[config.mk]
export PLATFORM = asap7
export DESIGN_NAME = data_ram_arbiter
export DESIGN_NICKNAME = d
export VERILOG_FILES = /design/src/rtl/data_ram_arbiter_pkg.sv /design/src/rtl/data_ram_arbiter_counter.sv /design/src/rtl/data_ram_arbiter_sat_counter8.sv /design/src/rtl/data_ram_arbiter.sv
export SDC_FILE = /design/constraint.sdc
export NUM_CORES = 1
export LEC_CHECK = 0
export BUFFER_PORTS_ARGS = -buffer_cell BUFx2_ASAP7_75t_R
export CORE_MARGIN = 2
export CORE_UTILIZATION = 25
export CORNER = BC
export CTS_BUF_LIST = BUFx16f_ASAP7_75t_R
export CTS_CLUSTER_SIZE = 16
export DETAILED_ROUTE_END_ITERATION = 7
export GPL_TIMING_DRIVEN = 0
export MAX_ROUTING_LAYER = M5
export PLACE_DENSITY = 0.49
export SYNTH_ARGS = -nofsm -noshare
export SYNTH_HDL_FRONTEND = slang
export SYNTH_SLANG_ARGS = --single-unit
[constraint.sdc]
# times in ps, capacitances in fF
create_clock -name i_clk -period 220 [get_ports i_clk]
set_input_delay 33 -clock i_clk [delete_from_list [all_inputs] [get_ports i_clk]]
set_output_delay 33 -clock i_clk [all_outputs]
set_load 10 [all_outputs]
[src/rtl/data_ram_arbiter_pkg.sv]
// Shared types and constants for the data RAM arbiter.
// Holds the arbiter FSM encoding, the debug byte-lane mask and the saturating-increment helper.
package data_ram_arbiter_pkg;

  typedef enum logic [1:0] {
    ST_IDLE = 2'd0,
    ST_WAIT = 2'd1,
    ST_ACK  = 2'd2
  } arb_state_e;

  localparam logic [3:0] DBG_SEL_FULL = 4'b1111;
  localparam logic [7:0] SAT8_MAX     = 8'hFF;

  function automatic logic [7:0] sat_inc8(input logic [7:0] val);
    return (val == SAT8_MAX) ? SAT8_MAX : val + 8'd1;
  endfunction

endpackage

[src/rtl/data_ram_arbiter_counter.sv]
// Free-running event counter that wraps at 2^WIDTH.
// Counts one per enabled cycle, no flow control.
module Counter #(
  parameter int WIDTH = 32
) (
  input  logic             i_clk,
  input  logic             i_rst_n,
  input  logic             i_en,
  output logic [WIDTH-1:0] o_count
);

  logic [WIDTH-1:0] r_count;

  always_ff @(posedge i_clk or negedge i_rst_n) begin
    if (!i_rst_n) begin
      r_count <= '0;
    end else if (i_en) begin
      r_count <= r_count + 1'b1;
    end
  end

  assign o_count = r_count;

endmodule

[src/rtl/data_ram_arbiter_sat_counter8.sv]
// 8-bit counter that sticks at 255; clear has priority over enable.
// Single-cycle update, no flow control.
module sat_counter8
  import data_ram_arbiter_pkg::*;
(
  input  logic       i_clk,
  input  logic       i_rst_n,
  input  logic       i_clr,
  input  logic       i_en,
  output logic [7:0] o_cnt
);

  logic [7:0] r_cnt;

  always_ff @(posedge i_clk or negedge i_rst_n) begin
    if (!i_rst_n) begin
      r_cnt <= 8'd0;
    end else if (i_clr) begin
      r_cnt <= 8'd0;
    end else if (i_en) begin
      r_cnt <= sat_inc8(r_cnt);
    end
  end

  assign o_cnt = r_cnt;

endmodule

[src/rtl/data_ram_arbiter.sv]
// Shares the data RAM between the MEM stage (absolute priority, never stalled) and a debug port.
// Debug access completes 2 cycles after acceptance plus one cycle per CPU-busy cycle.
module data_ram_arbiter
  import data_ram_arbiter_pkg::*;
#(
  parameter int ADDR_BITS    = 12,
  parameter int STARVE_LIMIT = 16
) (
  input  logic                 i_clk,
  input  logic                 i_rst_n,
  input  logic                 i_cpu_en,
  input  logic                 i_cpu_rw,
  input  logic [ADDR_BITS-3:0] i_cpu_addr,
  input  logic [3:0]           i_cpu_sel,
  input  logic [31:0]          i_cpu_wdata,
  output logic [31:0]          o_cpu_rdata,
  input  logic                 i_dbg_req,
  input  logic                 i_dbg_rw,
  input  logic [ADDR_BITS-3:0] i_dbg_addr,
  input  logic [31:0]          i_dbg_wdata,
  output logic                 o_dbg_ack,
  output logic [31:0]          o_dbg_rdata,
  output logic                 o_dbg_starved,
  output logic [31:0]          o_conflict_cnt,
  output logic [ADDR_BITS-3:0] o_ram_addr,
  output logic [3:0]           o_ram_sel,
  output logic                 o_ram_rw,
  output logic [31:0]          o_ram_data_in,
  input  logic [31:0]          i_ram_data_out
);

  localparam logic [7:0] LP_STARVE = 8'(STARVE_LIMIT);

  arb_state_e           r_state;
  arb_state_e           w_next_state;
  logic                 w_accept;
  logic                 w_grant;
  logic                 w_cpu_wins;
  logic [7:0]           w_wait_cnt;

  logic                 r_req_rw;
  logic [ADDR_BITS-3:0] r_req_addr;
  logic [31:0]          r_req_wdata;
  logic [31:0]          r_dbg_rdata;

  always_ff @(posedge i_clk or negedge i_rst_n) begin
    if (!i_rst_n) begin
      r_state <= ST_IDLE;
    end else begin
      r_state <= w_next_state;
    end
  end

  // The grant decision looks only at this cycle's cpu_en; no lookahead.
  always_comb begin
    w_next_state = r_state;
    w_accept     = 1'b0;
    w_grant      = 1'b0;
    w_cpu_wins   = 1'b0;
    case (r_state)
      ST_IDLE: begin
        if (i_dbg_req) begin
          w_accept     = 1'b1;
          w_next_state = ST_WAIT;
        end
      end
      ST_WAIT: begin
        if (i_cpu_en) begin
          w_cpu_wins = 1'b1;
        end else begin
          w_grant      = 1'b1;
          w_next_state = ST_ACK;
        end
      end
      ST_ACK: begin
        w_next_state = ST_IDLE;
      end
      default: begin
        w_next_state = ST_IDLE;
      end
    endcase
  end

  always_ff @(posedge i_clk or negedge i_rst_n) begin
    if (!i_rst_n) begin
      r_req_rw    <= 1'b0;
      r_req_addr  <= '0;
      r_req_wdata <= 32'd0;
    end else if (w_accept) begin
      r_req_rw    <= i_dbg_rw;
      r_req_addr  <= i_dbg_addr;
      r_req_wdata <= i_dbg_wdata;
    end
  end

  always_ff @(posedge i_clk or negedge i_rst_n) begin
    if (!i_rst_n) begin
      r_dbg_rdata <= 32'd0;
    end else if (w_grant && !r_req_rw) begin
      r_dbg_rdata <= i_ram_data_out;
    end
  end

  // Debug side drives the RAM only from its request registers, never from dbg_* inputs.
  always_comb begin
    o_ram_addr    = i_cpu_addr;
    o_ram_sel     = i_cpu_sel;
    o_ram_rw      = i_cpu_en & i_cpu_rw;
    o_ram_data_in = i_cpu_wdata;
    if (w_grant) begin
      o_ram_addr    = r_req_addr;
      o_ram_sel     = DBG_SEL_FULL;
      o_ram_rw      = r_req_rw;
      o_ram_data_in = r_req_wdata;
    end
  end

  sat_counter8 u_wait_cnt (
    .i_clk   (i_clk),
    .i_rst_n (i_rst_n),
    .i_clr   (w_accept),
    .i_en    (w_cpu_wins),
    .o_cnt   (w_wait_cnt)
  );

  Counter #(
    .WIDTH (32)
  ) u_conflict_cnt (
    .i_clk   (i_clk),
    .i_rst_n (i_rst_n),
    .i_en    (w_cpu_wins),
    .o_count (o_conflict_cnt)
  );

  assign o_cpu_rdata   = i_ram_data_out;
  assign o_dbg_ack     = (r_state == ST_ACK);
  assign o_dbg_rdata   = r_dbg_rdata;
  assign o_dbg_starved = (r_state == ST_WAIT) && (w_wait_cnt >= LP_STARVE);

endmodule

Word-level counts from Yosys, hierarchy flattened
Cells that the tools add are included.
{"block": "op_classes", "add_sub_neg": 2, "magnitude_cmp": 1, "reduce_logical": 6, "bitwise": 1, "n_eq_ne": 5, "muxes": 16}
{"cell": "$add A32 B1 Y32 const B", "count": 1}
{"cell": "$mux W32", "count": 1}
{"cell": "$mux W8", "count": 3}
{"cell": "$mux W10", "count": 1}
{"cell": "$add A8 B1 Y8 const B", "count": 1}
{"cell": "$eq A8 B8 Y1 const B", "count": 1}
{"cell": "$ge A8 B5 Y1 const B", "count": 1}
{"cell": "$mux W1", "count": 7}
{"cell": "$mux W2", "count": 2}
{"cell": "$mux W4", "count": 1}
{"cell": "$ne A2 B2 Y1 const B", "count": 2}
{"cell": "$pmux W2 S2", "count": 1}
{"cell": "$eq A2 B1 Y1 const B", "count": 1}
{"cell": "$eq A2 B2 Y1 const B", "count": 1}
{"cell": "$logic_and A1 B1 Y1", "count": 2}
{"cell": "$logic_not A2 Y1", "count": 1}
{"cell": "$reduce_and A2 Y1", "count": 1}
{"cell": "$reduce_bool A2 Y1", "count": 1}
{"cell": "$and A1 B1 Y1", "count": 1}
{"cell": "$logic_not A1 Y1", "count": 1}
{"block": "word_totals", "word_cells": 38, "reg_bits": 117, "in_bits": 126, "out_inout_bits": 145}

Depth between registers and ports, before layout
Gate-level depths: netlist of the first run.
{"block": "logic_depth", "word_depth": 4, "ltp_mapped": 8, "ltp_nobuf": 5}

By module
From an unflattened synthesis of the first run, not the netlist that was laid out.
{"block": "unflattened", "hier_cells": 703, "area_unflattened_um2": 97.671}
{"mod": "data_ram_arbiter", "cells_each": 483, "area_each_um2": 64.998, "seq_area_each_um2": 29.189, "n_inst": 1}
{"mod": "Counter", "cells_each": 172, "area_each_um2": 25.763, "seq_area_each_um2": 12.131, "n_inst": 1}
{"mod": "sat_counter8", "cells_each": 48, "area_each_um2": 6.911, "seq_area_each_um2": 3.033, "n_inst": 1}

Least setup slack after synthesis of the first run
Ideal clock, no wire load.
{"block": "synth_timing", "kind": "reg-to-output", "startpoint": "register r_state[1]", "endpoint": "output o_ram_rw", "required_ps": 187.0, "path_stages_with_launch": 8, "n_path_buf": 3, "arrival_time_ps": 197.6, "path_slack_ps": -10.6, "path_cell_list": "DFFASRHQNx1 > INVx1 > OR3x1 > BUFx2 > INVx1 > BUFx2 > BUFx2 > AO22x1"}
{"block": "synth_via", "elab_chain_len": 3}
{"item": "from (decl)", "line_no": "data_ram_arbiter.sv:34", "text": "arb_state_e r_state;"}
{"item": "from (signal assigned)", "line_no": "data_ram_arbiter.sv:50", "text": "r_state <= w_next_state;"}
{"item": "$eq A2 B1 Y1", "line_no": "data_ram_arbiter.sv:60", "text": "case (r_state)"}
{"item": "$mux W1", "line_no": "data_ram_arbiter.sv:60"}
{"item": "$mux W1", "line_no": "data_ram_arbiter.sv:110", "text": "if (w_grant) begin"}
{"item": "to (decl)", "line_no": "data_ram_arbiter.sv:27", "text": "output logic o_ram_rw,"}
No other way between the ends.

Worst setup path in the final report of the first run
{"block": "layout_timing", "startpoint": "register r_state[1]", "endpoint": "output o_ram_addr[1]"}
{"block": "layout_via", "elab_chain_len": 3}
{"item": "$eq A2 B1 Y1", "line_no": "data_ram_arbiter.sv:60"}
{"item": "$mux W1", "line_no": "data_ram_arbiter.sv:60"}
{"item": "$mux W10", "line_no": "data_ram_arbiter.sv:110"}
{"item": "to (decl)", "line_no": "data_ram_arbiter.sv:25", "text": "output logic [ADDR_BITS-3:0] o_ram_addr,"}
No other way between the ends.

==> flow_metrics.tcl, run 1 <==
set metrics [dict create \
    synth_flop_cell "DFFASRHQNx1" \
    fin_crit_ps 249 \
    design_area_sq_um 134 \
    cp.buffers_inverters 4 \
    m2_length_um 1110 \
    avgRoutedWirePerCell_um 2.31 \
    synthCells 606 \
    place_congestion 0.603 \
    first_global_vias 7021 \
    cts_sinks 117 \
    htreeDepth 4 \
    io_pins 271 \
    vias 7245 \
    crit_family "buffers and inverters" \
    grt_overflow 0 \
    hpwl_um 2180 \
    cts_max_path_buffers 2 \
    via_per_inst 5.89 \
    netlist_area_sq_um 87.6 \
    dr_wl_m4_um 371 \
    hp-class "primary input to asynchronous set/reset pin" \
    cp.arrival_ps 216 \
    dpl.cell_count 1130 \
    rsz0062_at_grt "true" \
    setup_viol 47 \
    core.rowCount 68 \
    grt.total_usage_pct 8.49 \
    grt_pass1_wl_um 4150 \
    critPathMaxStageDelay_ps 46 \
    status "finished with violations" \
    path_cells "INVx2 > OR3x2 > BUFx6f > BUFx3 > NAND2x1 > OAI21x1 > BUFx6f" \
    layout.cells.non_filler 1230 \
    root_buffer "BUFx16f" \
    slew_violations 0 \
    period_share_pct 113 \
    ys_seq_area_share_pct 50.6 \
    fin_skew_ps 4.76 \
    dr.pass1.iters 3 \
    dieArea_sq_um 516 \
    crit_required_ps 187 \
    p_leak_nw 72.1 \
    r2r_slack_ps 0.5 \
    io_buffers 270 \
    post_dp_cell_area_sq_um 117 \
    crit-reg2reg-launch "u_conflict_cnt.o_count[3]" \
    r2r_cells 6 \
    clk_latency_ps 48 \
    routed_wl_um 2840 \
    worst_setup_path_start_kind "register" \
    die_width_um 22.7 \
    route.detailed.drc 0 \
    swShare_pct 43.2 \
    syn_avg_cell_area_sq_um 0.145 \
    async_flop_share_pct 100 \
    peakVddDrop_uv 11800 \
    synth_cell_type_count 25 \
    path_class "register to output pin" \
    yosys.area.top_type "DFFASRHQNx1" \
    regArea_sq_um 44.4 \
    cp_common_cell "BUFx6f" \
    combPwrFrac_pct 47.7 \
    worstSetupEndpointType "output pin" \
    hold_viol_final 0 \
    p_seq_share_pct 28.2 \
    drtIter0Drc 114 \
    fin_nets 1209 \
    core_area_sq_um 342 \
    synth_area_leaders "DFFASRHQNx1, AO21x1, OAI21x1, BUFx2, XNOR2x2" \
    path_clk_slew_ps 10 \
    fmax_ghz 4.02 \
    fillers 1736 \
    cp_slowest_cell "DFFASRHQNx1" \
    cts_tree "done" \
    maxCapViolCount 0 \
    p_per_area_mw_per_mm2 35100 \
    worst_slack_ps -28.5 \
    m3_length_um 1160 \
    reg2reg_to "u_conflict_cnt.o_count[29]" \
    numCtsBuffers 17 \
    start_util_pct 25.6 \
    grt_max_degree 52 \
    pwr-share-clk_pct 24.1 \
    antennaDiodeCount 0 \
    worstPathMaxFanout 6 \
    violations "setup timing" \
    ys_ff_latch 117 \
    internal-power_mw 2.68 \
    die_h_um 22.7 \
    layout-area-overhead-vs-synth_pct 53.0 \
    synth_top_area_share_pct 50.6 \
    antenna_left 0 \
    drive_gt1_share_pct 47.0 \
    worst_pin_slew_ps 124 \
    synth_warnings 1 \
    maxSlewHeadroom_pct 61.2 \
    switchingPower_mw 2.03 \
    multi_input_area_sq_um 36.2 \
]
## flip-flops by register name (all words and copies together) (netlist names)
signal                  flops
r_req_addr                 10
r_req_rw                    1
u_wait_cnt.o_cnt            8
o_dbg_rdata                32
u_conflict_cnt.o_count     32
r_req_wdata                32
r_state                     2
## per-stage QoR
stage	setup TNS [ps]	util, %	worst slack [ps]	hold WS (ps)	total power, mW
after floorplan	-120	-	-6.27	16.1	2.92
after global placement	-1746	34.0	-40.8	46.3	3.38
after detailed placement	-1798	34.2	-41.9	45.3	3.39
after CTS	-1538	38.6	-35.1	2.10	4.72
after global routing	-1669	39.2	-38.4	2.86	4.87
final	-1192	39.2	-28.5	3.38	4.71
## what timing repair did
action | CTS | global route
resized for setup | 151 | 30
hold endpoints to repair | 69 | 0
setup buffers | 19 | 6
hold buffers | 45 | 0
cloned | 2 | 1
pin swaps | 8 | 13
endpoints found under the setup margin | 71 | 55
## final cells by class
type                    instances  share of cell area [%]
repair buffers                345                    21.8
plain buffers                  62                    4.21
clock buffers                  17                    4.07
well taps                     136                    2.96
flip-flops and latches        117                    33.1
multi-input cells             351                    27.0
tie cells                     117                    3.82
clock inverters                13                   0.652
inverters                      72                    2.38
## synth_stat cells (all sizes together) (3+ instances only)
| cell | n |
|---|---|
| AND3 | 32 |
| AND2 | 5 |
| OAI21 | 51 |
| OA21 | 3 |
| NOR2 | 47 |
| OA211 | 6 |
| DFFASRHQN | 117 |
| OR2 | 13 |
| OR3 | 19 |
| XNOR2 | 29 |
| OR5 | 7 |
| BUF | 65 |
| NAND2 | 45 |
| AO21 | 75 |
| OR4 | 15 |
| INV | 72 |
## worst register-to-register path, stage delays in order (launching register included)
cell and delay [ps]:
DFFASRHQNx1 42, OR4x1 31, OR4x1 27, BUFx6f 15, OR5x1 38, OR5x1 38, XNOR2x1 10
## how the worst max path moves through the flow
stage / from / endpoint / cells past startpoint
floorplan: r_state[1] / o_ram_data_in[13] / 7
CTS: r_state[1] / o_ram_data_in[28] / 7
global placement: r_state[1] / o_ram_data_in[13] / 8
global route: r_state[1] / o_ram_data_in[30] / 7
detailed placement: r_state[1] / o_ram_data_in[16] / 8
finish: r_state[1] / o_ram_addr[1] / 7
## power by group through the flow
stage | clock, mW | sequential (mW) | combinational, mW
after detailed placement | 0 | 1.36 | 2.03
final | 1.14 | 1.33 | 2.25
after global routing | 1.18 | 1.35 | 2.34
after global placement | 0 | 1.36 | 2.02
after CTS | 1.16 | 1.33 | 2.23
after floorplan | 0 | 1.33 | 1.58
## metal layers
layer  part of all wire, %  global-route usage [%]  vias to the layer above
M7                       0                       -                        -
M6                       0                       -                        0
M5                     6.7                    2.60                        0
M4                      13                    4.33                      143
M3                      41                    11.2                      440
M2                      39                    14.3                     3890
M1                       -                       -                     2772
## cells by family (layout without fill, tap and decap cells)
| kind of cell | Yosys count | count (layout) | share of synthesized area, % |
|---|---|---|---|
| AOI/OAI and AO/OA | 137 | 137 | 15.7 |
| xor gates and xnor gates | 29 | 29 | 5.34 |
| buffers and inverters | 137 | 509 | 9.08 |
| DFF | 117 | 117 | 50.6 |
| other | 1 | 117 | 0.0499 |
| and+or+nand+nor | 185 | 185 | 19.2 |
## cell usage in the layout (no fill, tap or decap), types with 13 or more instances in the layout
cell	instances
TIEHIx1	117
NAND2x2	15
NAND2x1	30
OR2x2	13
BUFx16f	19
OAI21x1	51
AO21x1	75
XNOR2x2	27
AND3x1	32
BUFx3	36
DFFASRHQNx1	117
OR3x1	14
BUFx2	318
OR4x1	13
INVx1	72
BUFx6f	39
NOR2x1	47
Note: power is estimated with default switching activity, not from simulation.
==> run 2: changes to the inputs <==
==> constraint.sdc (replaced) <==
# times in ps, capacitances in fF
create_clock -name i_clk -period 220 [get_ports i_clk]
set_input_delay 44 -clock i_clk [delete_from_list [all_inputs] [get_ports i_clk]]
set_output_delay 44 -clock i_clk [all_outputs]
set_load 10 [all_outputs]
==> flow_metrics.tcl, run 2 (synthesized netlist as in run 1, its figures left out) <==
set metrics [dict create \
    status "finished with violations" \
    violations "setup timing" \
    cp_common_cell "BUFx6f" \
    core.rowCount 68 \
    layout-area-overhead-vs-synth_pct 49.5 \
    worst_setup_path_start_kind "register" \
    design_area_sq_um 131 \
    dpl.cell_count 1130 \
    io_pins 271 \
    vias 7032 \
    via_per_inst 5.92 \
    cp.arrival_ps 211 \
    m3_length_um 1090 \
    rsz0062_at_grt "true" \
    fmax_ghz 3.92 \
    dieArea_sq_um 516 \
    path_class "register to output pin" \
    numCtsBuffers 17 \
    path_clk_slew_ps 9 \
    fin_skew_ps 4.49 \
    place_ws_ps -35.7 \
    die_h_um 22.7 \
    route.detailed.drc 0 \
    setup-tns-final_ps -1468 \
    grt_pass1_wl_um 4050 \
    htreeDepth 4 \
    worst_pin_slew_ps 112 \
    first_global_vias 6635 \
    worstSetupEndpointType "output pin" \
    dr_wl_m4_um 350 \
    path_cells "INVx2 > OR3x2 > BUFx6f > BUFx6f > NAND2x2 > OAI21x1 > BUFx6f" \
    start_util_pct 25.6 \
    crit_family "buffers and inverters" \
    min_from "i_dbg_wdata[7]" \
    maxCapViolCount 0 \
    dr.pass1.iters 4 \
    io_buffers 270 \
    crit_start "r_state[1]" \
    p_total_mw 4.69 \
    core_area_sq_um 342 \
    die_width_um 22.7 \
    cp_slowest_cell "DFFASRHQNx1" \
    antennaDiodeCount 0 \
    cp.buffers_inverters 4 \
    critPathMaxStageDelay_ps 44 \
    m2_length_um 1130 \
    slew_violations 0 \
    clk_latency_ps 48 \
    hpwl_um 2260 \
    routed_wl_um 2800 \
    cts_sinks 117 \
    cts_tree "done" \
    final_common_cell "BUFx2" \
    period_share_pct 116 \
    drtIter0Drc 122 \
    avgRoutedWirePerCell_um 2.36 \
    fin_nets 1166 \
    p_leak_nw 70.0 \
    hold_viol_final 0 \
    p_per_area_mw_per_mm2 35800 \
    setup_viol 76 \
    antenna_left 0 \
    crit_required_ps 176 \
    final_cell_mix "BUFx2, DFFASRHQNx1, TIEHIx1" \
    drive_gt1_share_pct 45.0 \
    fin_crit_ps 255 \
    place_congestion 0.596 \
    post_dp_cell_area_sq_um 117 \
    layout.cells.non_filler 1188 \
    hp-class "primary input to register" \
    grt.total_usage_pct 8.37 \
    peakVddDrop_uv 11200 \
    root_buffer "BUFx16f" \
    grt_max_degree 44 \
    worstPathMaxFanout 7 \
    crit-reg2reg-launch "r_state[1]" \
    worst_slack_ps -35.1 \
    cts_max_path_buffers 2 \
    maxSlewHeadroom_pct 65.0 \
    grt_overflow 0 \
]
==> run 2: cell count changes in the layout (fill, tap and decap cells not counted), sizes merged <==
cell,change
INV,+1
BUF,-43
==> run 2: worst reg2reg max path, delay by kind of cell, from the launching register on <==
family | cells | stage delay [ps]
AND/OR/NAND/NOR | 2 | 50
AO/OA/AOI/OAI | 1 | 12
buffers and inverters | 8 | 102
flip-flops | 1 | 44
==> run 2: repair_timing <==
item,4_1_cts,5_1_grt
gates resized for setup,143,40
gates cloned,2,1
setup buffers,16,11
pin swaps,12,9
hold buffers,0,0
setup endpoints to repair,57,53
==> run 2: per-stage QoR <==
step                util, %  hold slack [ps]
floorplan                 -             27.1
global placement       34.1             46.4
detailed placement     34.3             46.5
CTS                    37.7             6.93
global route           38.3             8.16
finish                 38.3             11.2
==> run 2: layout make-up <==
| type | count | area (sq um) |
|---|---|---|
| fillers | 1774 | 211 |
| flip-flops and latches | 117 | 44.4 |
| multi-input cells | 351 | 36.4 |
| repair buffers | 302 | 26.2 |
| plain buffers | 62 | 5.47 |
| clock buffers | 17 | 5.45 |
| tie cells | 117 | 5.12 |
| well taps | 136 | 3.97 |
| inverters | 72 | 3.24 |
| clock inverters | 14 | 0.889 |
==> run 2: worst paths after layout <==
kind,to,slack [ps],depth (start not counted)
max reg2reg,o_dbg_rdata[5],-4,11
min,r_req_wdata[7],11,2
max in group asynchronous,o_dbg_rdata[14],106,3
max,o_ram_data_in[14],-35,7
min in group asynchronous,r_req_wdata[6],13,1
min reg2reg,o_dbg_rdata[27],48,2
==> run 2: where the power goes <==
| group | leakage (nW) | internal [mW] | switching [mW] |
|---|---|---|---|
| Sequential | 13.4 | 1.13 | 0.201 |
| Combinational | 50.4 | 0.809 | 1.42 |
| Clock | 6.08 | 0.726 | 0.402 |
| Total | 70.0 | 2.67 | 2.02 |
==> run 2: routing by layer <==
layer,GRT usage [%],part of all wire (%)
M4,3.82,12
M6,-,0
M3,10.5,39
M2,14.7,40
M7,-,0
M5,3.13,8.3
